File: src/rtl/load_store_unit_pkg.sv
// Shared types and helpers for the byte-serial load/store unit.
package load_store_unit_pkg;

  // Memory access width, encoded exactly as the instruction funct3 field.
  typedef enum logic [2:0] {
    MW_B  = 3'b000,
    MW_H  = 3'b001,
    MW_W  = 3'b010,
    MW_BU = 3'b100,
    MW_HU = 3'b101
  } mem_width_t;

  typedef enum logic [1:0] {
    ST_IDLE   = 2'd0,
    ST_ACCESS = 2'd1,
    ST_DONE   = 2'd2
  } lsu_state_t;

  // Number of byte accesses for a width; illegal encodings never reach ACCESS.
  function automatic logic [2:0] width_to_bytes(input logic [2:0] width);
    case (width)
      MW_H, MW_HU: width_to_bytes = 3'd2;
      MW_W:        width_to_bytes = 3'd4;
      default:     width_to_bytes = 3'd1;
    endcase
  endfunction

endpackage

File: src/rtl/lsu_extend.sv
// Sign/zero extension of assembled load data.
module lsu_extend
  import load_store_unit_pkg::*;
(
  input  logic [31:0] ld_buf,
  input  logic [2:0]  width,
  input  logic        kill,
  output logic [31:0] rdata
);

  // Extend according to width; kill forces zero for stores, errors and non-DONE cycles.
  always_comb begin
    rdata = '0;
    if (!kill) begin
      case (width)
        MW_B:    rdata = {{24{ld_buf[7]}}, ld_buf[7:0]};
        MW_H:    rdata = {{16{ld_buf[15]}}, ld_buf[15:0]};
        MW_W:    rdata = ld_buf;
        MW_BU:   rdata = {24'd0, ld_buf[7:0]};
        MW_HU:   rdata = {16'd0, ld_buf[15:0]};
        default: rdata = '0;
      endcase
    end
  end

endmodule

File: src/rtl/load_store_unit.sv
// Byte-serial load/store engine between the control FSM and a byte-wide RAM.
//
//   state     | meaning
//   ----------+-------------------------------------------------------
//   ST_IDLE   | ready for a request; latch and check it on req_valid
//   ST_ACCESS | one byte per cycle, little-endian, byte_idx 0..N-1
//   ST_DONE   | single-cycle done pulse with err/rdata, then IDLE
module load_store_unit
  import load_store_unit_pkg::*;
#(
  parameter int ADDR_W = 32
) (
  input  logic              clk,
  input  logic              rst_n,
  input  logic              req_valid,
  output logic              req_ready,
  input  logic              req_write,
  input  logic [2:0]        req_width,
  input  logic [ADDR_W-1:0] req_addr,
  input  logic [31:0]       req_wdata,
  output logic              done,
  output logic              err,
  output logic [31:0]       rdata,
  output logic              busy,
  output logic [ADDR_W-1:0] mem_addr,
  output logic              mem_we,
  output logic [7:0]        mem_wdata,
  input  logic [7:0]        mem_rdata
);

  lsu_state_t        state, state_nxt;
  logic [1:0]        byte_idx;
  logic              wr_q;
  logic [2:0]        width_q;
  logic [ADDR_W-1:0] addr_q;
  logic [31:0]       wdata_q;
  logic [31:0]       ld_buf;
  logic              err_q;

  logic              accept;
  logic              req_bad;
  logic              last_byte;

  assign accept    = (state == ST_IDLE) && req_valid;
  assign last_byte = ({1'b0, byte_idx} == (width_to_bytes(width_q) - 3'd1));

  // Legality of the incoming request: bad encodings, unsigned stores, misalignment.
  always_comb begin
    req_bad = 1'b0;
    case (req_width)
      MW_B:        req_bad = 1'b0;
      MW_H:        req_bad = req_addr[0];
      MW_W:        req_bad = (req_addr[1:0] != 2'b00);
      MW_BU:       req_bad = req_write;
      MW_HU:       req_bad = req_write | req_addr[0];
      default:     req_bad = 1'b1;
    endcase
  end

  // State register.
  always_ff @(posedge clk or negedge rst_n) begin
    if (!rst_n) state <= ST_IDLE;
    else        state <= state_nxt;
  end

  // Next-state logic.
  always_comb begin
    state_nxt = state;
    case (state)
      ST_IDLE:   if (req_valid) state_nxt = req_bad ? ST_DONE : ST_ACCESS;
      ST_ACCESS: if (last_byte) state_nxt = ST_DONE;
      ST_DONE:   state_nxt = ST_IDLE;
      default:   state_nxt = ST_IDLE;
    endcase
  end

  // Request capture, byte index and load byte assembly.
  always_ff @(posedge clk or negedge rst_n) begin
    if (!rst_n) begin
      byte_idx <= '0;
      wr_q     <= 1'b0;
      width_q  <= '0;
      addr_q   <= '0;
      wdata_q  <= '0;
      ld_buf   <= '0;
      err_q    <= 1'b0;
    end else if (accept) begin
      byte_idx <= '0;
      wr_q     <= req_write;
      width_q  <= req_width;
      addr_q   <= req_addr;
      wdata_q  <= req_wdata;
      ld_buf   <= '0;
      err_q    <= req_bad;
    end else if (state == ST_ACCESS) begin
      if (!wr_q) ld_buf[{byte_idx, 3'b000} +: 8] <= mem_rdata;
      if (!last_byte) byte_idx <= byte_idx + 2'd1;
    end
  end

  // Outputs are decoded from registered state; mem_we follows the async reset.
  assign req_ready = (state == ST_IDLE);
  assign busy      = (state != ST_IDLE);
  assign done      = (state == ST_DONE);
  assign err       = done & err_q;
  assign mem_we    = (state == ST_ACCESS) & wr_q;
  assign mem_addr  = addr_q + ADDR_W'(byte_idx);
  assign mem_wdata = wdata_q[{byte_idx, 3'b000} +: 8];

  lsu_extend u_extend (
    .ld_buf (ld_buf),
    .width  (width_q),
    .kill   (!done | err_q | wr_q),
    .rdata  (rdata)
  );

endmodule

File: config.mk
export PLATFORM = ihp-sg13g2
export DESIGN_NAME = load_store_unit
export DESIGN_NICKNAME = d
export VERILOG_FILES = /design/src/rtl/load_store_unit_pkg.sv /design/src/rtl/lsu_extend.sv /design/src/rtl/load_store_unit.sv
export SDC_FILE = /design/constraint.sdc
export NUM_CORES = 1
export LEC_CHECK = 0
export ABC_AREA = 0
export BUFFER_PORTS_ARGS = -buffer_cell sg13g2_buf_4
export CORE_MARGIN = 24
export CORE_UTILIZATION = 45
export CTS_BUF_LIST = sg13g2_buf_4
export DETAILED_ROUTE_END_ITERATION = 8
export GPL_TIMING_DRIVEN = 0
export PLACE_DENSITY = 0.77
export SETUP_SLACK_MARGIN = 0.1
export SYNTH_ARGS = -nofsm -noshare
export SYNTH_HDL_FRONTEND = slang
export SYNTH_SLANG_ARGS = --single-unit
File: constraint.sdc
create_clock -name clk -period 2.5 [get_ports clk]
set_input_delay 0.375 -clock clk [delete_from_list [all_inputs] [get_ports clk]]
set_output_delay 0.375 -clock clk [all_outputs]
set_load 0.02 [all_outputs]
==> results by group, run 1 <==
Final layout
  – Antenna cells: 0
  – Area Growth Syn to Fin: 29.0%
  – Most frequent cells in the layout: buf_4, dfrbpq_1, nand2_1, mux2_1, buf_1
  – Share of cells above drive strength 1: 0.272
  – Fin cells: 740
  – Nets: 814
  – Most common cell after layout, fill and taps aside: buf_4

Detailed routing
  – Residual DRC count: 0
  – Metal4 WL: between 600 and 700 um
  – Initial DRT Pass Iterations: 4
  – Drt total wl: about 24000 um
  – Metal2 WL: ~13000 um
  – Vias: roughly 4500
  – Via density: 6.03
  – Post-DRT Antenna Nets: 0
  – DR iter-0 viols: 235
  – Wire per inst: approximately 32 um
  – Metal3 WL: a little over 10000 um

Timing
  – Fin. Hold Viols: 0
  – Unrepaired setup endpoints after global routing: true
  – Worst hold margin: 0.264 ns
  – Max-fanout violation count: 1
  – Slew HR: 0.874
  – Final clock period utilization by the worst path: 0.894
  – Worst-Margin Slew: approximately 0.32 ns
  – Final setup TNS: 0 ns
  – Clock Skew: approximately 0.0055 ns
  – Highest clock rate: 0.447 GHz
  – Final min period: between 2 and 2.5 ns
  – Final setup violating endpoints: 0
  – Final slew viol count: 0

Die
  – # Taps: 0
  – Die Ht: about 200 um
  – Starting density of the core: 0.465
  – I/O pins: roughly 160
  – # rows: 38
  – Core ar.: 21300 um2
  – Horiz. Die Dim: a little under 200 um
  – Die area: ~39000 um2

GRT
  – First-pass GRT wire length: between 30000 and 40000 um
  – GRT Total Usage: 0.0822
  – Gr ovfl total: 0
  – Largest net degree at the start of global routing: 17
  – Initial antenna violation count: 0
  – Vias in the first global route: about 4700

Synth
  – Seq cells post-synth: roughly 110
  – Avg Inst Size Synth: between 15 and 20 um2
  – Synth Flop Type: dfrbpq_1
  – Synth warn: 1
  – Syn nets: about 600
  – Syn Inst Count: around 520
  – Post-Syn Area: slightly below 10000 um2
  – Seq/Total Area, Yosys: 0.519
  – Post-synth cell types: 34

Critical path
  – CP max FO: 8
  – Reg2reg end: wdata_q[9]$_DFFE_PN0P_
  – Worst Path Arrival: roughly 1.9 ns
  – CP peak stage delay: 0.20 ns
  – Reg2reg setup slack: 0.85 ns
  – Critical path required time: ~2.1 ns
  – Most frequent cell on the critical path: buf_4
  – R2R cell count: 7
  – CP max stage cell: dfrbpq_1
  – Cell-by-cell trace of the critical path: buf_8, buf_1, a21o_1, a21oi_2, nor4_2, buf_4, buf_2, nand4_1, xnor2_1, buf_4
  – Startpoint types: flop
  – CP endpoint kind: primary output
  – Worst Setup Path Type: flop to primary output
  – R2R Path Start: state[0]$_DFFE_PN0P_

Job
  – Maxcap violations: 0

Placed design
  – Number of port buffers: roughly 160
  – HPWL Detailed: slightly below 20000 um
  – Placed instance count: 716
  – GP Congestion: roughly 0.57

Status
  – Status: complete, but fails checks
  – Failing checks: fanout limit

Min path
  – Min-delay worst type: input pin to flop
  – HP Start: req_valid
  – WHS Path Cells: 2
  – Hold Path End: byte_idx[1]$_DFFE_PN0P_

Clock tree
  – Setup Fix Bufs, Post-CTS: 0
  – CTS Hold Buffers Added: 0
  – Clock Path Buffers: 2
  – TritonCTS Buffers: 17
  – Worst skew pair latency: between 0.2 and 0.3 ns
  – CTS tree: done
  – Clock slew at reported path FFs: about 0.05 ns
  – Root buffer cell: buf_4
  – Clk sinks: 105
  – H-Tree Depth: 4

Pwr
  – Pwr Total: about 0.0056 W
  – Lkg Pwr: around 620 nW
  – Maximum VDD drop: roughly 5400 uV
  – Pwr per Cell Area: 441 nW/um2
==> report_power, final <==
part,total (W),internal (W),switching [W]
Combinational,0.00179,0.000976,0.000813
Sequential,0.00322,0.00297,0.000255
Clock,0.000627,0.000258,0.000369
Total,0.00564,0.00420,0.00144
==> Yosys cell counts, types with 4 or more instances <==
| master | n | area, um2 |
|---|---|---|
| a21o_1 | 10 | 127 |
| a21oi_1 | 54 | 490 |
| a22oi_1 | 8 | 86.8 |
| and2_1 | 20 | 181 |
| and3_1 | 5 | 63.5 |
| buf_1 | 21 | 152 |
| buf_2 | 13 | 118 |
| dfrbpq_1 | 105 | 5140 |
| inv_1 | 5 | 27.2 |
| mux2_1 | 68 | 1230 |
| mux4_1 | 8 | 305 |
| nand2_1 | 76 | 552 |
| nand2b_1 | 16 | 145 |
| nand3_1 | 14 | 127 |
| nand4_1 | 9 | 98.0 |
| nor2_1 | 18 | 131 |
| nor2b_1 | 6 | 54.4 |
| o21ai_1 | 4 | 36.3 |
| xnor2_1 | 28 | 406 |
| xor2_1 | 5 | 72.6 |
==> flip-flops by register name, summed over array words and instances, names as in the netlist <==
signal / flops
ld_buf: 32
width_q: 3
addr_q: 32
state: 2
byte_idx: 2
wdata_q: 32
wr_q: 1
err_q: 1
==> critical path: cells and delay by family (launching register included) <==
family / cells / cell delay [ns]
buffers and inverters: 5 / 0.63
and+or+nand+nor: 2 / 0.34
AOI/OAI and AO/OA: 2 / 0.28
DFF: 1 / 0.20
xor gates and xnor gates: 1 / 0.12
==> cell families (layout without fill, tap and decap cells) <==
logic type             Yosys count  in the layout  share of synthesized area
AND/OR/NAND/NOR                175            175                      0.153
buffers and inverters           45            270                     0.0416
multiplexers                    77             77                      0.157
flip-flops                     105            105                      0.519
AO/OA/AOI/OAI                   80             80                     0.0806
XOR/XNOR                        33             33                     0.0484
==> worst max-delay path by stage <==
| stage | startpoint | endpoint | slack [ns] |
|---|---|---|---|
| finish | byte_idx[0]$_DFFE_PN0P_ | mem_addr[19] | 0.26 |
| global route | byte_idx[0]$_DFFE_PN0P_ | mem_addr[28] | 0.09 |
| CTS | byte_idx[0]$_DFFE_PN0P_ | mem_addr[30] | 0.18 |
| detailed placement | byte_idx[0]$_DFFE_PN0P_ | mem_addr[28] | 0.53 |
| global placement | addr_q[12]$_DFFE_PN0P_ | mem_addr[30] | 0.85 |
| floorplan | addr_q[12]$_DFFE_PN0P_ | mem_addr[28] | 0.94 |
==> cell type report <==
type | count | area (um2)
fill | 1098 | 8530
timing repair buffer | 201 | 2590
buffer | 40 | 385
clock inverter | 7 | 38.1
sequential | 105 | 5140
inverter | 5 | 27.2
multi-input combinational | 365 | 4350
clock buffer | 17 | 247
==> layer usage <==
metal	GRT usage	vias up	part of all wire
Metal2	0.212	2069	0.54
Metal1	-	2320	-
Metal3	0.126	76	0.43
Metal5	0	-	0
Metal4	0.000228	0	0.026
==> stage by stage <==
stage / area, um2 / worst slack, ns / util
floorplan: 9900 / 0.938 / -
global placement: 12200 / 0.847 / 0.571
detailed placement: 12500 / 0.528 / 0.586
CTS: 12800 / 0.179 / 0.600
global route: 12800 / 0.0929 / 0.600
finish: 12800 / 0.264 / 0.600
==> repair_timing <==
action | 4_1_cts | 5_1_grt
endpoints found under the setup margin | 0 | 10
endpoints found under the hold margin | 0 | 0
gates resized for setup | 0 | 2
No activity file was read; power rests on OpenSTA's default activity.
==> run 2: changes to the inputs <==
--- a/config.mk
+++ b/config.mk
@@ -16,4 +16,5 @@
 export SETUP_SLACK_MARGIN = 0.1
 export SYNTH_ARGS = -nofsm -noshare
 export SYNTH_HDL_FRONTEND = slang
+export SYNTH_HIERARCHICAL = 1
 export SYNTH_SLANG_ARGS = --single-unit
==> run 2 against run 1 <==
Effect of this change:
- the flow still finishes with violations (fanout limit)
- synthesized area is 0.97% lower
- via count is 4.3% lower
- routed wire length fell by 4.0%
- fmax decreased by 0.24%
- critical endpoint is now rdata[28]
==> results by group, run 2 <==
Status
  – Status: complete, but fails checks
  – Failing checks: fanout limit

Critical path
  – Buf+Inv Stages, Crit Path: 8 (+3)
  – Crit path max-delay family: buffers and inverters
  – R2R cell count: 10 (+3)
  – CP max FO: 8 (unchanged)
  – Critical path capture point: rdata[28]
  – Startpoint types: flop
  – CP peak stage delay: 0.18 ns (-0.02 ns)
  – CP max stage cell: dfrbpq_1
  – Cell-by-cell trace of the critical path: buf_2, buf_2, nor2b_2, nand2_2, buf_16, buf_1, nor4_2, buf_2, buf_8, buf_2, a21o_1, buf_4
  – Reg2reg setup slack: 0.59 ns (-0.26 ns)
  – Worst Setup Path Type: flop to primary output
  – Worst path depth: 12 (+2)
  – R2R Path Start: state[1]$_DFFE_PN0P_
  – Worst Path Arrival: 1.87 ns (about the same)
  – Reg2reg end: addr_q[25]$_DFFE_PN0P_
  – Most frequent cell on the critical path: buf_2
  – Crit path from: state[1]$_DFFE_PN0P_
  – Critical path required time: 2.12 ns (about the same)
  – CP endpoint kind: primary output

Clock tree
  – Clk sinks: 105 (unchanged)
  – TritonCTS Buffers: 17 (unchanged)
  – CTS Hold Buffers Added: 0 (unchanged)
  – Root buffer cell: buf_4
  – Clock Path Buffers: 2 (unchanged)
  – CTS tree: done
  – Clock slew at reported path FFs: 0.06 ns (about the same)
  – Worst skew pair latency: 0.30 ns (about the same)
  – H-Tree Depth: 4 (unchanged)

Pwr
  – Pwr Total: 0.00643 W (+14%)
  – Maximum VDD drop: 6470 uV (+19%)
  – Pwr per Cell Area: 508 nW/um2 (+15%)
  – Sequential power share: 0.531 (-0.041)
  – P_int: 0.00470 W (+12%)
  – Switch Pwr: 0.00173 W (+20%)
  – Lkg Pwr: 630 nW (+1.1%)
  – Clock share of power: 0.098 (-0.013)
  – Switching Fraction: 0.269 (+0.0143)
  – Gate power share: 0.372 (+0.055)

Synth
  – Synth warn: 4 (+3)
  – Leading area contributor after synthesis: dfrbpq_1
  – Syn nets: 549 (-7.6%)
  – Post-synth cell types: 36 (+5.9%)
  – Most common cell in the netlist: dfrbpq_1
  – Syn Inst Count: 470 (-8.7%)
  – Synth top cells by count: dfrbpq_1, mux2_1, a22oi_1
  – Seq/Total Area, Yosys: 0.525 (+0.00516)
  – Post-synth top area share: 0.525 (+0.00516)
  – Avg Inst Size Synth: 20.9 um2 (+8.5%)
  – Post-Syn Area: 9810 um2 (-0.97%)
  – Seq cells post-synth: 105 (unchanged)
  – Synth top area cells: dfrbpq_1, mux2_1, a22oi_1
  – Synth Flop Type: dfrbpq_1

Min path
  – HP Start: req_wdata[16]
  – Min-delay worst type: input pin to flop

GRT
  – Gr ovfl total: 0 (unchanged)
  – First-pass GRT wire length: 34100 um (-4.5%)
  – Vias in the first global route: 4534 (-4.0%)
  – Initial antenna violation count: 0 (unchanged)
  – GRT Total Usage: 0.0792 (-0.00293)
  – Largest net degree at the start of global routing: 17 (unchanged)

Die
  – Die Ht: 196 um (-0.37%)
  – Horiz. Die Dim: 196 um (-0.37%)
  – # rows: 38 (unchanged)
  – Die area: 38300 um2 (-0.73%)
  – Starting density of the core: 0.463 (-0.00151)
  – I/O pins: 156 (unchanged)
  – # Taps: 0 (unchanged)
  – Core ar.: 21200 um2 (-0.65%)

Final layout
  – FF/Latch Area: 5140 um2 (unchanged)
  – Most frequent cells in the layout: buf_4, dfrbpq_1, mux2_1, buf_1
  – Fillers: 1073 (-2.3%)
  – Antenna cells: 0 (unchanged)
  – Most common cell after layout, fill and taps aside: buf_4
  – Share of cells above drive strength 1: 0.317 (+0.0452)
  – Area Growth Syn to Fin: 28.9%
  – Top Registers: addr_q (32), ld_buf (32), wdata_q (32)
  – Nets: 762 (-6.4%)
  – Multi-input gate area: 4050 um2 (-6.9%)

Timing
  – Final setup TNS: 0 ns (unchanged)
  – Max-fanout violation count: 1 (unchanged)
  – Clock Skew: 0.00577 ns (+0.000245 ns)
  – Slew HR: 0.830 (-0.0440)
  – Highest clock rate: 0.446 GHz (-0.24%)
  – Final min period: 2.24 ns (+0.00546 ns)
  – Setup ws final: 0.258 ns (-0.00546 ns)
  – Worst hold margin: 0.262 ns (-0.00149 ns)
  – Final slew viol count: 0 (unchanged)
  – Final setup violating endpoints: 0 (unchanged)
  – Fin. Hold Viols: 0 (unchanged)
  – Unrepaired setup endpoints after global routing: false
  – Final clock period utilization by the worst path: 0.897 (+0.00218)
  – Worst-Margin Slew: 0.427 ns (+0.110 ns)

Detailed routing
  – Residual DRC count: 0 (unchanged)
  – Drt total wl: 22800 um (-4.0%)
  – Metal4 WL: 527 um (-16%)
  – DR iter-0 viols: 237 (+0.85%)
  – Initial DRT Pass Iterations: 4 (unchanged)
  – Metal2 WL: 12200 um (-5.7%)
  – Post-DRT Antenna Nets: 0 (unchanged)
  – Vias: 4274 (-4.3%)
  – Wire per inst: 33.1 um (+3.3%)
  – Metal3 WL: 10100 um (-1.0%)
  – Via density: 6.21 (+3.0%)

Placed design
  – Number of port buffers: 155 (unchanged)
  – GP Congestion: 0.573 (+1.2%)
  – Worst slack at placement: 0.119 ns (-0.409 ns)
  – HPWL Detailed: 18500 um (-4.5%)

Job
  – Maxcap violations: 0 (unchanged)
-- run 2: changes by cell type in the layout (fill, tap and decap cells not counted), moves of 8 or more --
cell | before | now
inv_1 | 12 | 42
nand2_1 | 76 | 14
buf_1 | 65 | 45
a22oi_1 | 8 | 42
nand2b_1 | 16 | 8
a21oi_1 | 54 | 3
mux2_1 | 68 | 77
-- run 2: metrics by stage --
| stage | instance area (um2) | std cells | util |
|---|---|---|---|
| floorplan | 9810 | 470 | - |
| global placement | 12100 | 625 | 0.570 |
| detailed placement | 12300 | 661 | 0.582 |
| CTS | 12600 | 687 | 0.597 |
| global route | 12600 | 688 | 0.597 |
| finish | 12600 | 688 | 0.597 |
-- run 2: logic make-up after synthesis --
family	after synthesis	share of synthesized area
AOI/OAI and AO/OA	71	0.0801
xor gates and xnor gates	33	0.0488
buffers and inverters	70	0.0635
DFF	105	0.525
muxes	86	0.176
and+or+nand+nor	105	0.107
-- run 2: power groups by stage --
stage	clock (W)	combinational (W)	sequential, W
5_1_grt	0.000697	0.00256	0.00347
2_1_floorplan	0	0.00149	0.00335
3_5_place_dp	0	0.00239	0.00345
3_3_place_gp	0	0.00228	0.00343
6_report	0.000627	0.00239	0.00341
4_1_cts	0.000642	0.00241	0.00341
-- run 2: layout make-up --
type	instances	area share
Buffer	34	0.0336
Clock buffer	17	0.0195
Clock inverter	7	0.00301
Sequential cell	105	0.407
Inverter	36	0.0156
Multi-Input combinational cell	295	0.320
Timing Repair Buffer	194	0.201
-- run 2: metal layers --
metal   vias to the layer above  part of all wire  global-route usage
Metal1                     2172                 -                   -
Metal2                     2013              0.53               0.197
Metal3                       89              0.44               0.127
Metal4                        0             0.023             0.00115
Metal5                        -                 0                   0
-- run 2: repair_timing --
action,in CTS,in global routing
pin swaps,1,0
setup buffers,2,1
endpoints found under the setup margin,16,14
gates resized for setup,3,1
gates cloned,0,0
-- run 2: worst register-to-register path, stage delays in order (launching register included) --
cell and delay [ns]:
dfrbpq_1 0.18, buf_2 0.07, buf_2 0.11, nor2_1 0.19, and2_1 0.14, buf_2 0.10, buf_4 0.11, buf_1 0.27
buf_2 0.18, buf_1 0.23, mux2_1 0.22
-- run 2: worst min path at each step --
stage / end / cells after the start / slack [ns]
2_1_floorplan: ld_buf[0]$_DFFE_PN0P_ / 2 / 0.28
3_3_place_gp: ld_buf[6]$_DFFE_PN0P_ / 2 / 0.29
3_5_place_dp: ld_buf[1]$_DFFE_PN0P_ / 2 / 0.29
4_1_cts: wdata_q[2]$_DFFE_PN0P_ / 2 / 0.24
5_1_grt: addr_q[10]$_DFFE_PN0P_ / 2 / 0.22
6_report: wdata_q[16]$_DFFE_PN0P_ / 2 / 0.26
